## config.mk

```make
export PLATFORM = asap7
export DESIGN_NAME = cam_rx_align
export DESIGN_NICKNAME = d
export VERILOG_FILES = /design/src/rtl/cam_rx_align.sv
export SDC_FILE = /design/constraint.sdc
export NUM_CORES = 1
export LEC_CHECK = 0
export BUFFER_PORTS_ARGS = -buffer_cell BUFx2_ASAP7_75t_R
export CAP_MARGIN = 25
export CORE_ASPECT_RATIO = 2
export CORE_MARGIN = 1
export CORE_UTILIZATION = 35
export CORNER = TC
export CTS_BUF_LIST = BUFx8_ASAP7_75t_R BUFx16f_ASAP7_75t_R
export CTS_CLUSTER_SIZE = 16
export DETAILED_ROUTE_END_ITERATION = 12
export PLACE_DENSITY = 0.57
export SETUP_SLACK_MARGIN = 5.0
export SLEW_MARGIN = 0
export SYNTH_ARGS = -nofsm -noshare
export SYNTH_HDL_FRONTEND = slang
export SYNTH_SLANG_ARGS = --single-unit
```

## constraint.sdc

```tcl
# times in ps, capacitances in fF
create_clock -name c -period 507 [get_ports c]
set_input_delay 0 -clock c [delete_from_list [all_inputs] [get_ports c]]
set_output_delay 0 -clock c [all_outputs]
set_load 2 [all_outputs]
```

## src/rtl/cam_rx_align.sv

```systemverilog
// cam_rx_align: per-lane word aligner for the camera LVDS deserialisers.
// Every lane bitslips its deserialiser until MATCH_COUNT consecutive training words are seen.
module cam_rx_align #(
  parameter int               LANES              = 5,
  parameter int               W                  = 8,
  parameter logic [W-1:0]     TRAIN_PATTERN      = 8'h3A,
  parameter logic [W-1:0]     SYNC_TRAIN_PATTERN = 8'h3A,
  parameter logic [LANES-1:0] INVERT_MASK        = {LANES{1'b0}},
  parameter int               SLIP_WAIT          = 4,
  parameter int               MATCH_COUNT        = 16,
  parameter int               MAX_SLIPS          = 16
) (
  input  logic                 c,
  input  logic                 rst,
  input  logic                 start,
  input  logic [LANES*W-1:0]   rxd,
  output logic [LANES-1:0]     bitslip,
  output logic [LANES*W-1:0]   rxd_out,
  output logic [LANES-1:0]     locked,
  output logic [LANES-1:0]     failed,
  output logic                 all_locked,
  output logic                 busy,
  output logic [LANES*8-1:0]   slip_count
);

  localparam int MW = $clog2(MATCH_COUNT + 1);
  localparam int AW = $clog2(MAX_SLIPS + 1);
  localparam int WW = $clog2(SLIP_WAIT + 1);

  typedef enum logic [2:0] {
    IDLE   = 3'd0,
    CHECK  = 3'd1,
    SLIP   = 3'd2,
    WAIT   = 3'd3,
    LOCKED = 3'd4,
    FAIL   = 3'd5
  } state_t;

  state_t          state_r   [LANES];
  state_t          state_s   [LANES];
  logic [MW-1:0]   match_r   [LANES];
  logic [MW-1:0]   match_s   [LANES];
  logic [AW-1:0]   attempt_r [LANES];
  logic [AW-1:0]   attempt_s [LANES];
  logic [WW-1:0]   wait_r    [LANES];
  logic [WW-1:0]   wait_s    [LANES];
  logic [7:0]      slips_r   [LANES];
  logic [7:0]      slips_s   [LANES];

  logic [LANES*W-1:0] data_r;
  logic [LANES-1:0]   bitslip_r, locked_r, failed_r, training_r;
  logic [LANES-1:0]   bitslip_s, locked_s, failed_s, training_s;

  function automatic logic [W-1:0] lane_pattern(input int lane);
    if (lane == LANES - 1) return SYNC_TRAIN_PATTERN;
    else return TRAIN_PATTERN;
  endfunction

  // Polarity-corrected word register; runs regardless of training state.
  always_ff @(posedge c or negedge rst) begin
    if (!rst) begin
      data_r <= {(LANES*W){1'b0}};
    end else begin
      for (int i = 0; i < LANES; i++) begin
        data_r[i*W +: W] <= rxd[i*W +: W] ^ {W{INVERT_MASK[i]}};
      end
    end
  end

  // Per-lane training FSM next state, counters and registered-output next values.
  always_comb begin
    for (int i = 0; i < LANES; i++) begin
      state_s[i]   = state_r[i];
      match_s[i]   = match_r[i];
      attempt_s[i] = attempt_r[i];
      wait_s[i]    = wait_r[i];
      slips_s[i]   = slips_r[i];
      if (start) begin
        // Restart wins over every state; a pending bitslip is not re-issued.
        state_s[i]   = CHECK;
        match_s[i]   = {MW{1'b0}};
        attempt_s[i] = {AW{1'b0}};
        wait_s[i]    = {WW{1'b0}};
        slips_s[i]   = 8'd0;
      end else begin
        case (state_r[i])
          IDLE: state_s[i] = IDLE;
          CHECK: begin
            if (data_r[i*W +: W] == lane_pattern(i)) begin
              match_s[i] = match_r[i] + MW'(1);
              if (match_r[i] == MW'(MATCH_COUNT - 1)) state_s[i] = LOCKED;
              else state_s[i] = CHECK;
            end else begin
              match_s[i] = {MW{1'b0}};
              if (attempt_r[i] == AW'(MAX_SLIPS)) state_s[i] = FAIL;
              else state_s[i] = SLIP;
            end
          end
          SLIP: begin
            attempt_s[i] = attempt_r[i] + AW'(1);
            if (slips_r[i] != 8'hFF) slips_s[i] = slips_r[i] + 8'd1;
            else slips_s[i] = slips_r[i];
            wait_s[i]  = {WW{1'b0}};
            state_s[i] = WAIT;
          end
          WAIT: begin
            if (wait_r[i] == WW'(SLIP_WAIT - 1)) begin
              wait_s[i]  = {WW{1'b0}};
              state_s[i] = CHECK;
            end else begin
              wait_s[i]  = wait_r[i] + WW'(1);
              state_s[i] = WAIT;
            end
          end
          LOCKED:  state_s[i] = LOCKED;
          FAIL:    state_s[i] = FAIL;
          default: state_s[i] = IDLE;
        endcase
      end
      bitslip_s[i]  = (state_s[i] == SLIP);
      locked_s[i]   = (state_s[i] == LOCKED);
      failed_s[i]   = (state_s[i] == FAIL);
      training_s[i] = (state_s[i] == CHECK) || (state_s[i] == SLIP) || (state_s[i] == WAIT);
    end
  end

  // Per-lane state, counters and flag registers.
  always_ff @(posedge c or negedge rst) begin
    if (!rst) begin
      for (int i = 0; i < LANES; i++) begin
        state_r[i]   <= IDLE;
        match_r[i]   <= {MW{1'b0}};
        attempt_r[i] <= {AW{1'b0}};
        wait_r[i]    <= {WW{1'b0}};
        slips_r[i]   <= 8'd0;
      end
      bitslip_r  <= {LANES{1'b0}};
      locked_r   <= {LANES{1'b0}};
      failed_r   <= {LANES{1'b0}};
      training_r <= {LANES{1'b0}};
    end else begin
      for (int i = 0; i < LANES; i++) begin
        state_r[i]   <= state_s[i];
        match_r[i]   <= match_s[i];
        attempt_r[i] <= attempt_s[i];
        wait_r[i]    <= wait_s[i];
        slips_r[i]   <= slips_s[i];
      end
      bitslip_r  <= bitslip_s;
      locked_r   <= locked_s;
      failed_r   <= failed_s;
      training_r <= training_s;
    end
  end

  for (genvar g = 0; g < LANES; g++) begin : g_slip_count
    assign slip_count[g*8 +: 8] = slips_r[g];
  end

  assign rxd_out    = data_r;
  assign bitslip    = bitslip_r;
  assign locked     = locked_r;
  assign failed     = failed_r;
  assign all_locked = &locked_r;
  assign busy       = |training_r;

endmodule

```

==> results of run 1 <==
==> cells in the final DEF (no fill, tap or decap), types with 22 or more instances in the layout <==
| cell | n |
|---|---|
| BUFx2 | 363 |
| AND2x2 | 34 |
| TIEHIx1 | 180 |
| OR3x1 | 54 |
| NOR2x1 | 22 |
| NAND2x1 | 31 |
| INVx1 | 155 |
| AO21x1 | 32 |
| OR4x1 | 31 |
| OA21x2 | 38 |
| AOI21x1 | 23 |
| AND3x1 | 57 |
| DFFASRHQNx1 | 180 |
| OR2x2 | 25 |
==> timing repair <==
action | CTS | global route
hold buffers | 226 | 0
setup buffers | 0 | 0
hold endpoints to repair | 122 | 0
==> power by group <==
group	switching, mW	internal, mW	total, mW	leakage, nW
clock network	0.171	0.237	0.408	9.48
logic	0.0792	0.0671	0.146	85.1
registers	0.0175	0.291	0.308	27.9
==> tightest hold or removal path: stages <==
cell,delay [ps]
BUFx2,15
BUFx2,17
BUFx2,17
BUFx2,17
BUFx2,17
BUFx2,17
==> cells by family (layout without fill, tap and decap cells) <==
family,count (synthesis),in the layout,share of synthesized area
simple gates,305,305,0.227
flops,180,180,0.532
buf+inv,177,554,0.0661
compound gates,157,157,0.146
xor+xnor,23,23,0.0288
other cells,1,180,0.000341
==> stage by stage <==
step | instance area (sq um) | hold WS [ps]
floorplan | 136 | -21.2
global placement | 151 | 5.36
detailed placement | 151 | 5.47
CTS | 174 | 2.49
global route | 174 | 2.41
finish | 174 | 6.50
==> flip-flops by register name, summed over array words and instances (netlist names), 15 cells and up <==
| name | cells |
|---|---|
| attempt_r | 25 |
| match_r | 25 |
| slip_count | 40 |
| wait_r | 15 |
| state_r | 15 |
| rxd_out | 40 |
==> per-layer routing <==
layer | wire (um) | share of wire | up-vias | track usage
M7 | 0 | 0 | - | 0
M6 | 0 | 0 | 0 | 0
M5 | 73 | 0.026 | 0 | 0.0220
M4 | 192 | 0.068 | 66 | 0.0238
M3 | 1560 | 0.55 | 387 | 0.180
M2 | 1010 | 0.36 | 5353 | 0.151
M1 | - | - | 3747 | -
==> cell type report <==
class                      count  area [sq um]
clock buffer                  18          5.48
clock inverter                13         0.846
fill                        1843           187
inverter                     153          6.71
multi-input combinational    485          51.4
sequential                   180          68.2
tap                          198          5.77
tie                          180          7.87
timing repair buffer         370          27.4
==> worst min-delay path by stage <==
stage               startpoint  cells after the start  slack [ps]                  endpoint
floorplan                  rst                      0         -21  attempt_r[0]$_DFFE_PN0P_
global placement       rxd[31]                      1           5     rxd_out[31]$_DFF_PN0_
detailed placement     rxd[31]                      1           5     rxd_out[31]$_DFF_PN0_
CTS                      start                      5           2    match_r[8]$_DFFE_PN0P_
global route           rxd[13]                      6           2     rxd_out[13]$_DFF_PN0_
finish                  rxd[8]                      6           7      rxd_out[8]$_DFF_PN0_
==> results.toml, run 1 <==
[sta]
setup_viol = 0
finClkSkew_ps = 12.5
finalCriticalPeriod_ps = 295
hold_violations = 0
finalMaxSlewViolations = 0
slew_headroom = 0.454
timing.fmax_ghz = 3.39
rsz0062_at_grt = "no"
fin_crit_sh = 0.582
tns_ps = 0
timing.final.ws_setup_ps = 212
worst_slew_pin_slew_ps = 175

[place]
place.gp.congestion = 0.557
hpwl_mm = 1.91
dp_cells = 1340
numPortBuffers = 139
dp_slack_ps = 181

[setup_path]
worstSetupStartpointType = "flop"
cp.required_ps = 566
path_buf_inv = 1
crit_chain = "INVx1, OR3x1, OR5x1, XNOR2x2, AND2x2"
cp_max_fo = 12
cp_slowest_stage_delay_ps = 67
worst_path_max_delay_cell = "DFFASRHQNx1"
endpoint = "attempt_r[14]$_DFFE_PN0P_"
cp_top_family = "simple AND/OR/NAND/NOR gates"
arrival_ps = 354
crit_cells = 5
r2r_start = "state_r[6]$_DFF_PN0_"
r2r_cells = 5
crit_start = "state_r[6]$_DFF_PN0_"
critPathKind = "reg2reg"
rr_endpoint = "attempt_r[14]$_DFFE_PN0P_"
regToRegSetupSlack_ps = 212
worst_setup_path_end_kind = "flop"

[cells_and_area]
layout.cells.non_filler = 1597
n_antenna_cell = 0
drive_above_1_share = 0.399
fin_nets = 1430
area_growth_pct = 35.5
final_util = 0.481

[grt]
overflow = 0
grtUsageTotal = 0.0777
grt_pass1_wl_mm = 4.55
grt_max_degree = 68
grt_pass1_vias = 9379

[pwr]
vdd_ir_drop_max_uv = 2730
power.density_nw_per_um2 = 4960
p_leak_nw = 123
total_power_mw = 0.862

[clocking]
clock_latency_ps = 85
root_buffer = "BUFx8"
cts_tree = "done"
clk_pin_slew_ps = 15
h-tree-depth = 4
cts.sinks = 180
cts_buffers = 17
clock_path_buffers = 2

[drt]
via_per_inst = 5.98
wl_per_cell_um = 1.78
firstDrtPassIters = 4
vias = 9553
routed_wl_mm = 2.84
drt_iter0_markers = 218
drtAntennaViolNets = 0
drcViolationCount = 0

[synth]
synthArstFlopShare = 1.00
synth_top_area_frac = 0.532
ys_types = 31
ys.flop_type = "DFFASRHQNx1"
yosys.area.top_type = "DFFASRHQNx1"
synth_commonest_cells = "DFFASRHQNx1, INVx1, AND3x1"
synth.avg_cell_area_sq_um = 0.152
netlist_instances = 843
synth_most_common_cell = "DFFASRHQNx1"
seq_area_frac_synth = 0.532
yosys_warnings = 1
synth_area_sq_um = 128
ys_top_cells_by_area = "DFFASRHQNx1, INVx1, AND3x1, OR3x1, OA21x2"
synth_seq_cells = 180

[floorplanning]
coreArea_sq_um = 361
placementRows = 99
die-area_sq_um = 451
fp.dieW_um = 15.5
initial_core_util = 0.355
ios = 140
die_h_um = 29.1

[min_path]
min_path_type = "in2reg"

[flow_run]
max_cap_viol_count = 0

[outcome]
outcome = "complete, no violations"
Power figures use the tool's default switching activity.
==> run 2, diff against run 1 <==
PLACE_DENSITY = 0.59   (was 0.57)
clock period = 240 ps   (was 507 ps; I/O delays follow)
==> run 2 against run 1 <==
The flow now finishes with violations (setup timing). Fmax rose by 17%. First-iteration DRC count shrank 48%. Clock skew decreased by 4.5 ps. Clock power is 120% higher.
==> results.toml, run 2 (synthesis results as in run 1) <==
[setup_path]
path_buf_inv = 2
r2r_start = "rxd_out[16]$_DFF_PN0_"
rr_endpoint = "locked[2]$_DFF_PN0_"
crit_start = "rxd_out[16]$_DFF_PN0_"
cp_slowest_stage_delay_ps = 60
worstSetupStartpointType = "flop"
r2r_cells = 6
regToRegSetupSlack_ps = -12
critPathKind = "reg2reg"
arrival_ps = 311
worst_setup_path_end_kind = "flop"
crit_chain = "INVx1, OR4x1, OR3x1, BUFx3, AOI21x1, OA21x2"
cp_max_fo = 4
cp_top_family = "simple AND/OR/NAND/NOR gates"
cp.required_ps = 299
worst_path_max_delay_cell = "DFFASRHQNx1"

[grt]
grt_max_degree = 37
grt_pass1_wl_mm = 4.89
grtUsageTotal = 0.0838
grt_pass1_vias = 10400
overflow = 0

[clocking]
cts_buffers = 17
cts.sinks = 180
clk_pin_slew_ps = 15
root_buffer = "BUFx8"
clock_path_buffers = 2
cts_tree = "done"
h-tree-depth = 4
clock_latency_ps = 82

[place]
place.gp.congestion = 0.560
hpwl_mm = 2.09
numPortBuffers = 139
dp_slack_ps = -13.1

[sta]
setup_viol = 25
slew_headroom = 0.446
worst_slew_pin_slew_ps = 177
finClkSkew_ps = 8.02
timing.final.ws_setup_ps = -11.8
hold_violations = 0
whs_ps = 4.65
tns_ps = -130
finalMaxSlewViolations = 0
fin_crit_sh = 1.05
timing.fmax_ghz = 3.97
rsz0062_at_grt = "yes"
finalCriticalPeriod_ps = 252

[floorplanning]
initial_core_util = 0.355
die_h_um = 29.1
die-area_sq_um = 451
ios = 140
placementRows = 99
fp.dieW_um = 15.5
coreArea_sq_um = 361

[drt]
via_per_inst = 5.87
drcViolationCount = 0
firstDrtPassIters = 4
m4_length_um = 223
drt-m2-wl_mm = 1.03
m3_length_mm = 1.74
wl_per_cell_um = 1.73
routed_wl_mm = 3.06
drtAntennaViolNets = 0
drt_iter0_markers = 114
vias = 10400

[flow_run]
max_cap_viol_count = 0

[min_path]
hold_path_depth = 6
worstHoldStart = "rxd[16]"
min_path_type = "in2reg"
hold_end = "rxd_out[16]$_DFF_PN0_"

[outcome]
violations = "setup timing"
outcome = "complete, but fails checks"

[cells_and_area]
n_fill_cell = 1844
area_growth_pct = 48.6
register_area_sq_um = 68.2
multiInputGateArea_sq_um = 52.1
layout_common_cells = "BUFx2, DFFASRHQNx1, TIEHIx1, BUFx3, INVx1"
drive_above_1_share = 0.482
fin_nets = 1598
final_common_cell = "BUFx2"
n_antenna_cell = 0

[pwr]
power.density_nw_per_um2 = 10100
p_leak_nw = 155
vdd_ir_drop_max_uv = 5970
total_power_mw = 1.92
## run 2: cell count changes in the layout (fill, tap and decap cells not counted), sizes merged
cell	before	now
BUF	388	555
INV	166	167
OR3	54	55
## run 2: what timing repair did
action	CTS	global route
setup endpoints to repair	63	76
cloned	1	0
hold buffers	213	0
endpoints found under the hold margin	246	0
pin swaps	51	63
setup buffers	19	26
resized for setup	14	10
## run 2: how the worst max path moves through the flow
stage | slack [ps] | cells after the start | to
floorplan | -20 | 5 | slip_count[10]$_DFFE_PN0P_
global placement | -11 | 6 | slip_count[22]$_DFFE_PN0P_
detailed placement | -13 | 6 | slip_count[22]$_DFFE_PN0P_
CTS | -14 | 5 | slip_count[22]$_DFFE_PN0P_
global route | -19 | 6 | locked[2]$_DFF_PN0_
finish | -12 | 6 | locked[2]$_DFF_PN0_
## run 2: per-stage QoR
stage | area, sq um | std cells | utilization
floorplan | 137 | 1022 | -
global placement | 163 | 1475 | 0.453
detailed placement | 163 | 1475 | 0.453
CTS | 188 | 1740 | 0.520
global route | 190 | 1766 | 0.528
finish | 190 | 1766 | 0.528
## run 2: power breakdown
part	leakage (nW)	switching (mW)	internal (mW)
Sequential	27.9	0.0256	0.614
Clock	9.84	0.381	0.507
Combinational	117	0.194	0.195
Total	155	0.601	1.32
## run 2: per-layer routing
metal / vias to the layer above / global-route usage / part of all wire
M7: - / 0 / 0
M6: 0 / 0 / 0
M5: 2 / 0.0217 / 0.024
M4: 63 / 0.0247 / 0.073
M3: 412 / 0.199 / 0.57
M2: 5803 / 0.159 / 0.34
M1: 4086 / - / -
## run 2: worst reg2reg max path, stage by stage, from the launching register on
cell	delay, ps
DFFASRHQNx1	60
INVx1	14
OR4x1	51
OR3x1	39
BUFx3	23
AOI21x1	17
OA21x2	25
## run 2: cell type report
cell class                 instances  area share
sequential                       180       0.358
clock buffer                      18      0.0288
timing repair buffer             537       0.226
inverter                         153      0.0364
tap                              198      0.0303
multi-input combinational        486       0.274
tie                              180      0.0413
clock inverter                    14     0.00567
==> run 3, diff against run 2 <==
ABC_AREA = 1   (was default)
==> run 3 against run 2 <==
The run still ends with setup timing unresolved. Clock power up 4.5%. Area after synthesis up 9.1%. Total power up 4.2%. Global-route usage down 0.17 points. First-iteration DRC count up 11%. Combinational power up 11%. Critical path type unchanged. Largest cell class unchanged.
==> results.toml, run 3 <==
[synth]
synth_most_common_cell = "INVx1"
ys.flop_type = "DFFASRHQNx1"
synth_top_area_frac = 0.488
synth_seq_cells = 180
synth.avg_cell_area_sq_um = 0.137
seq_area_frac_synth = 0.488
ys_top_cells_by_area = "DFFASRHQNx1, NAND2x1, NOR2x1, INVx1, AND3x1"
synthArstFlopShare = 1.00
synth_area_sq_um = 140
ys_types = 41
synth_commonest_cells = "INVx1, DFFASRHQNx1, NAND2x1"
yosys_warnings = 1
netlist_instances = 1018
yosys.area.top_type = "DFFASRHQNx1"

[pwr]
swShare = 0.331
p_leak_nw = 170
p_int_mw = 1.34
p_switching_mw = 0.662
power.density_nw_per_um2 = 9570
clockPowerShare = 0.464
total_power_mw = 2.00
power_frac_seq = 0.320
p_comb_frac = 0.215
vdd_ir_drop_max_uv = 5930

[floorplanning]
ios = 140
coreArea_sq_um = 396
placementRows = 104
fp.dieW_um = 16.1
die-area_sq_um = 488
die_h_um = 30.3
initial_core_util = 0.353

[outcome]
outcome = "complete, but fails checks"
violations = "setup timing"

[drt]
drt_iter0_markers = 126
vias = 11200
m3_length_mm = 1.88
m4_length_um = 191
drcViolationCount = 0
via_per_inst = 5.61
routed_wl_mm = 3.19
wl_per_cell_um = 1.60
drt-m2-wl_mm = 1.04
drtAntennaViolNets = 0
firstDrtPassIters = 4

[cells_and_area]
n_antenna_cell = 0
final_util = 0.527
layout_common_cells = "BUFx2, BUFx3, DFFASRHQNx1, TIEHIx1, INVx1"
fin_nets = 1822
area_growth_pct = 49.3
final_area_sq_um = 209
drive_above_1_share = 0.435
final_common_cell = "BUFx2"
layout.cells.non_filler = 2000

[setup_path]
cp.required_ps = 298
worstSetupStartpointType = "flop"
regToRegSetupSlack_ps = -11
critPathKind = "reg2reg"
cp_max_fo = 6
rr_endpoint = "slip_count[5]$_DFFE_PN0P_"
worst_setup_path_end_kind = "flop"
r2r_start = "slip_count[1]$_DFFE_PN0P_"
r2r_cells = 8
arrival_ps = 309

[sta]
finalMaxSlewViolations = 0
setup_viol = 24
rsz0062_at_grt = "yes"
fin_crit_sh = 1.04
worst_slew_pin_slew_ps = 240
slew_headroom = 0.250
hold_violations = 0
finalCriticalPeriod_ps = 251
timing.fmax_ghz = 3.99
timing.final.ws_setup_ps = -10.8
finClkSkew_ps = 7.60

[clocking]
root_buffer = "BUFx8"
cts_buffers = 17
clk_pin_slew_ps = 14
cts_tree = "done"
h-tree-depth = 4
clock_path_buffers = 2
cts.sinks = 180
clock_latency_ps = 82

[place]
numPortBuffers = 139
place.gp.congestion = 0.553
placedInstanceArea_sq_um = 176
hpwl_mm = 2.23
dp_cells = 1671

[min_path]
min_path_type = "in2reg"
hold_path_depth = 6
hold_end = "rxd_out[19]$_DFF_PN0_"
worstHoldStart = "rxd[19]"

[grt]
grt_max_degree = 50
grt_pass1_wl_mm = 5.25
grtUsageTotal = 0.0820
grt_pass1_vias = 11300
overflow = 0

[flow_run]
max_cap_viol_count = 0
-- run 3: changes by cell type in the layout (fill, tap and decap cells not counted), sizes merged, moves of 17 or more --
cell | previous run | this run
NAND2 | 31 | 156
NOR2 | 22 | 117
INV | 167 | 237
BUF | 555 | 595
OR3 | 55 | 15
OR4 | 34 | 6
OR2 | 25 | 0
AO21 | 32 | 52
OA21 | 38 | 20
OA211 | 19 | 1
NAND3 | 1 | 18
-- run 3: worst max-delay path by stage --
stage / endpoint / slack [ps] / startpoint / cells past startpoint
finish: slip_count[5]$_DFFE_PN0P_ / -11 / slip_count[1]$_DFFE_PN0P_ / 8
global route: slip_count[5]$_DFFE_PN0P_ / -17 / slip_count[1]$_DFFE_PN0P_ / 8
CTS: slip_count[5]$_DFFE_PN0P_ / -9 / slip_count[1]$_DFFE_PN0P_ / 8
detailed placement: slip_count[29]$_DFFE_PN0P_ / -22 / slip_count[24]$_DFFE_PN0P_ / 8
global placement: slip_count[12]$_DFFE_PN0P_ / -19 / state_r[11]$_DFF_PN0_ / 7
floorplan: slip_count[17]$_DFFE_PN0P_ / -13 / slip_count[17]$_DFFE_PN0P_ / 7
-- run 3: cells by family after synthesis --
| logic type | count (synthesis) | synth area share |
|---|---|---|
| simple gates | 439 | 0.305 |
| other cells | 1 | 0.000313 |
| buf+inv | 241 | 0.0849 |
| flops | 180 | 0.488 |
| xor+xnor | 6 | 0.00709 |
| compound gates | 151 | 0.115 |
-- run 3: power groups by stage --
stage | Sequential [mW] | Combinational (mW) | Clock (mW)
floorplan | 0.656 | 0.205 | 0
detailed placement | 0.653 | 0.336 | 0
finish | 0.640 | 0.431 | 0.928
global route | 0.642 | 0.454 | 0.972
CTS | 0.640 | 0.415 | 0.944
global placement | 0.653 | 0.335 | 0
-- run 3: area by class of cell --
type                            instances  area [sq um]
Clock buffer                           18          5.48
Clock inverter                         14          2.27
Fill cell                            2081           187
Inverter                              227          10.8
Multi-Input combinational cell        596          61.4
Sequential cell                       180          68.2
Tap cell                              208          6.07
Tie cell                              180          7.87
Timing Repair Buffer                  577          46.5
-- run 3: worst max-delay path, stage by stage (launching register included) --
cell         delay, ps
DFFASRHQNx1         64
NOR2x1              22
AND2x2              29
NAND2x2             13
NOR2x2              13
NAND3x1             15
OAI21x1             41
NAND2x1             18
NAND2x1             13
-- run 3: timing repair --
action	CTS	global route
endpoints found under the setup margin	72	83
hold endpoints to repair	160	0
hold buffers	231	0
setup buffers	34	34
pin swaps	69	87
gates resized for setup	23	22
gates cloned	0	0
-- run 3: metal layers --
metal	share of wire	track usage
M2	0.32	0.151
M4	0.060	0.0213
M5	0.027	0.0244
M7	0	0
M6	0	0
M3	0.59	0.197
-- run 3: per-stage QoR --
step / setup WS (ps) / setup TNS [ps] / hold slack, ps
CTS: -8.59 / -80.6 / 0.0470
global route: -17.2 / -452 / 2.58
finish: -10.8 / -102 / 5.71
detailed placement: -22.2 / -383 / 5.46
floorplan: -13.4 / -250 / -21.2
global placement: -19.3 / -279 / 5.38
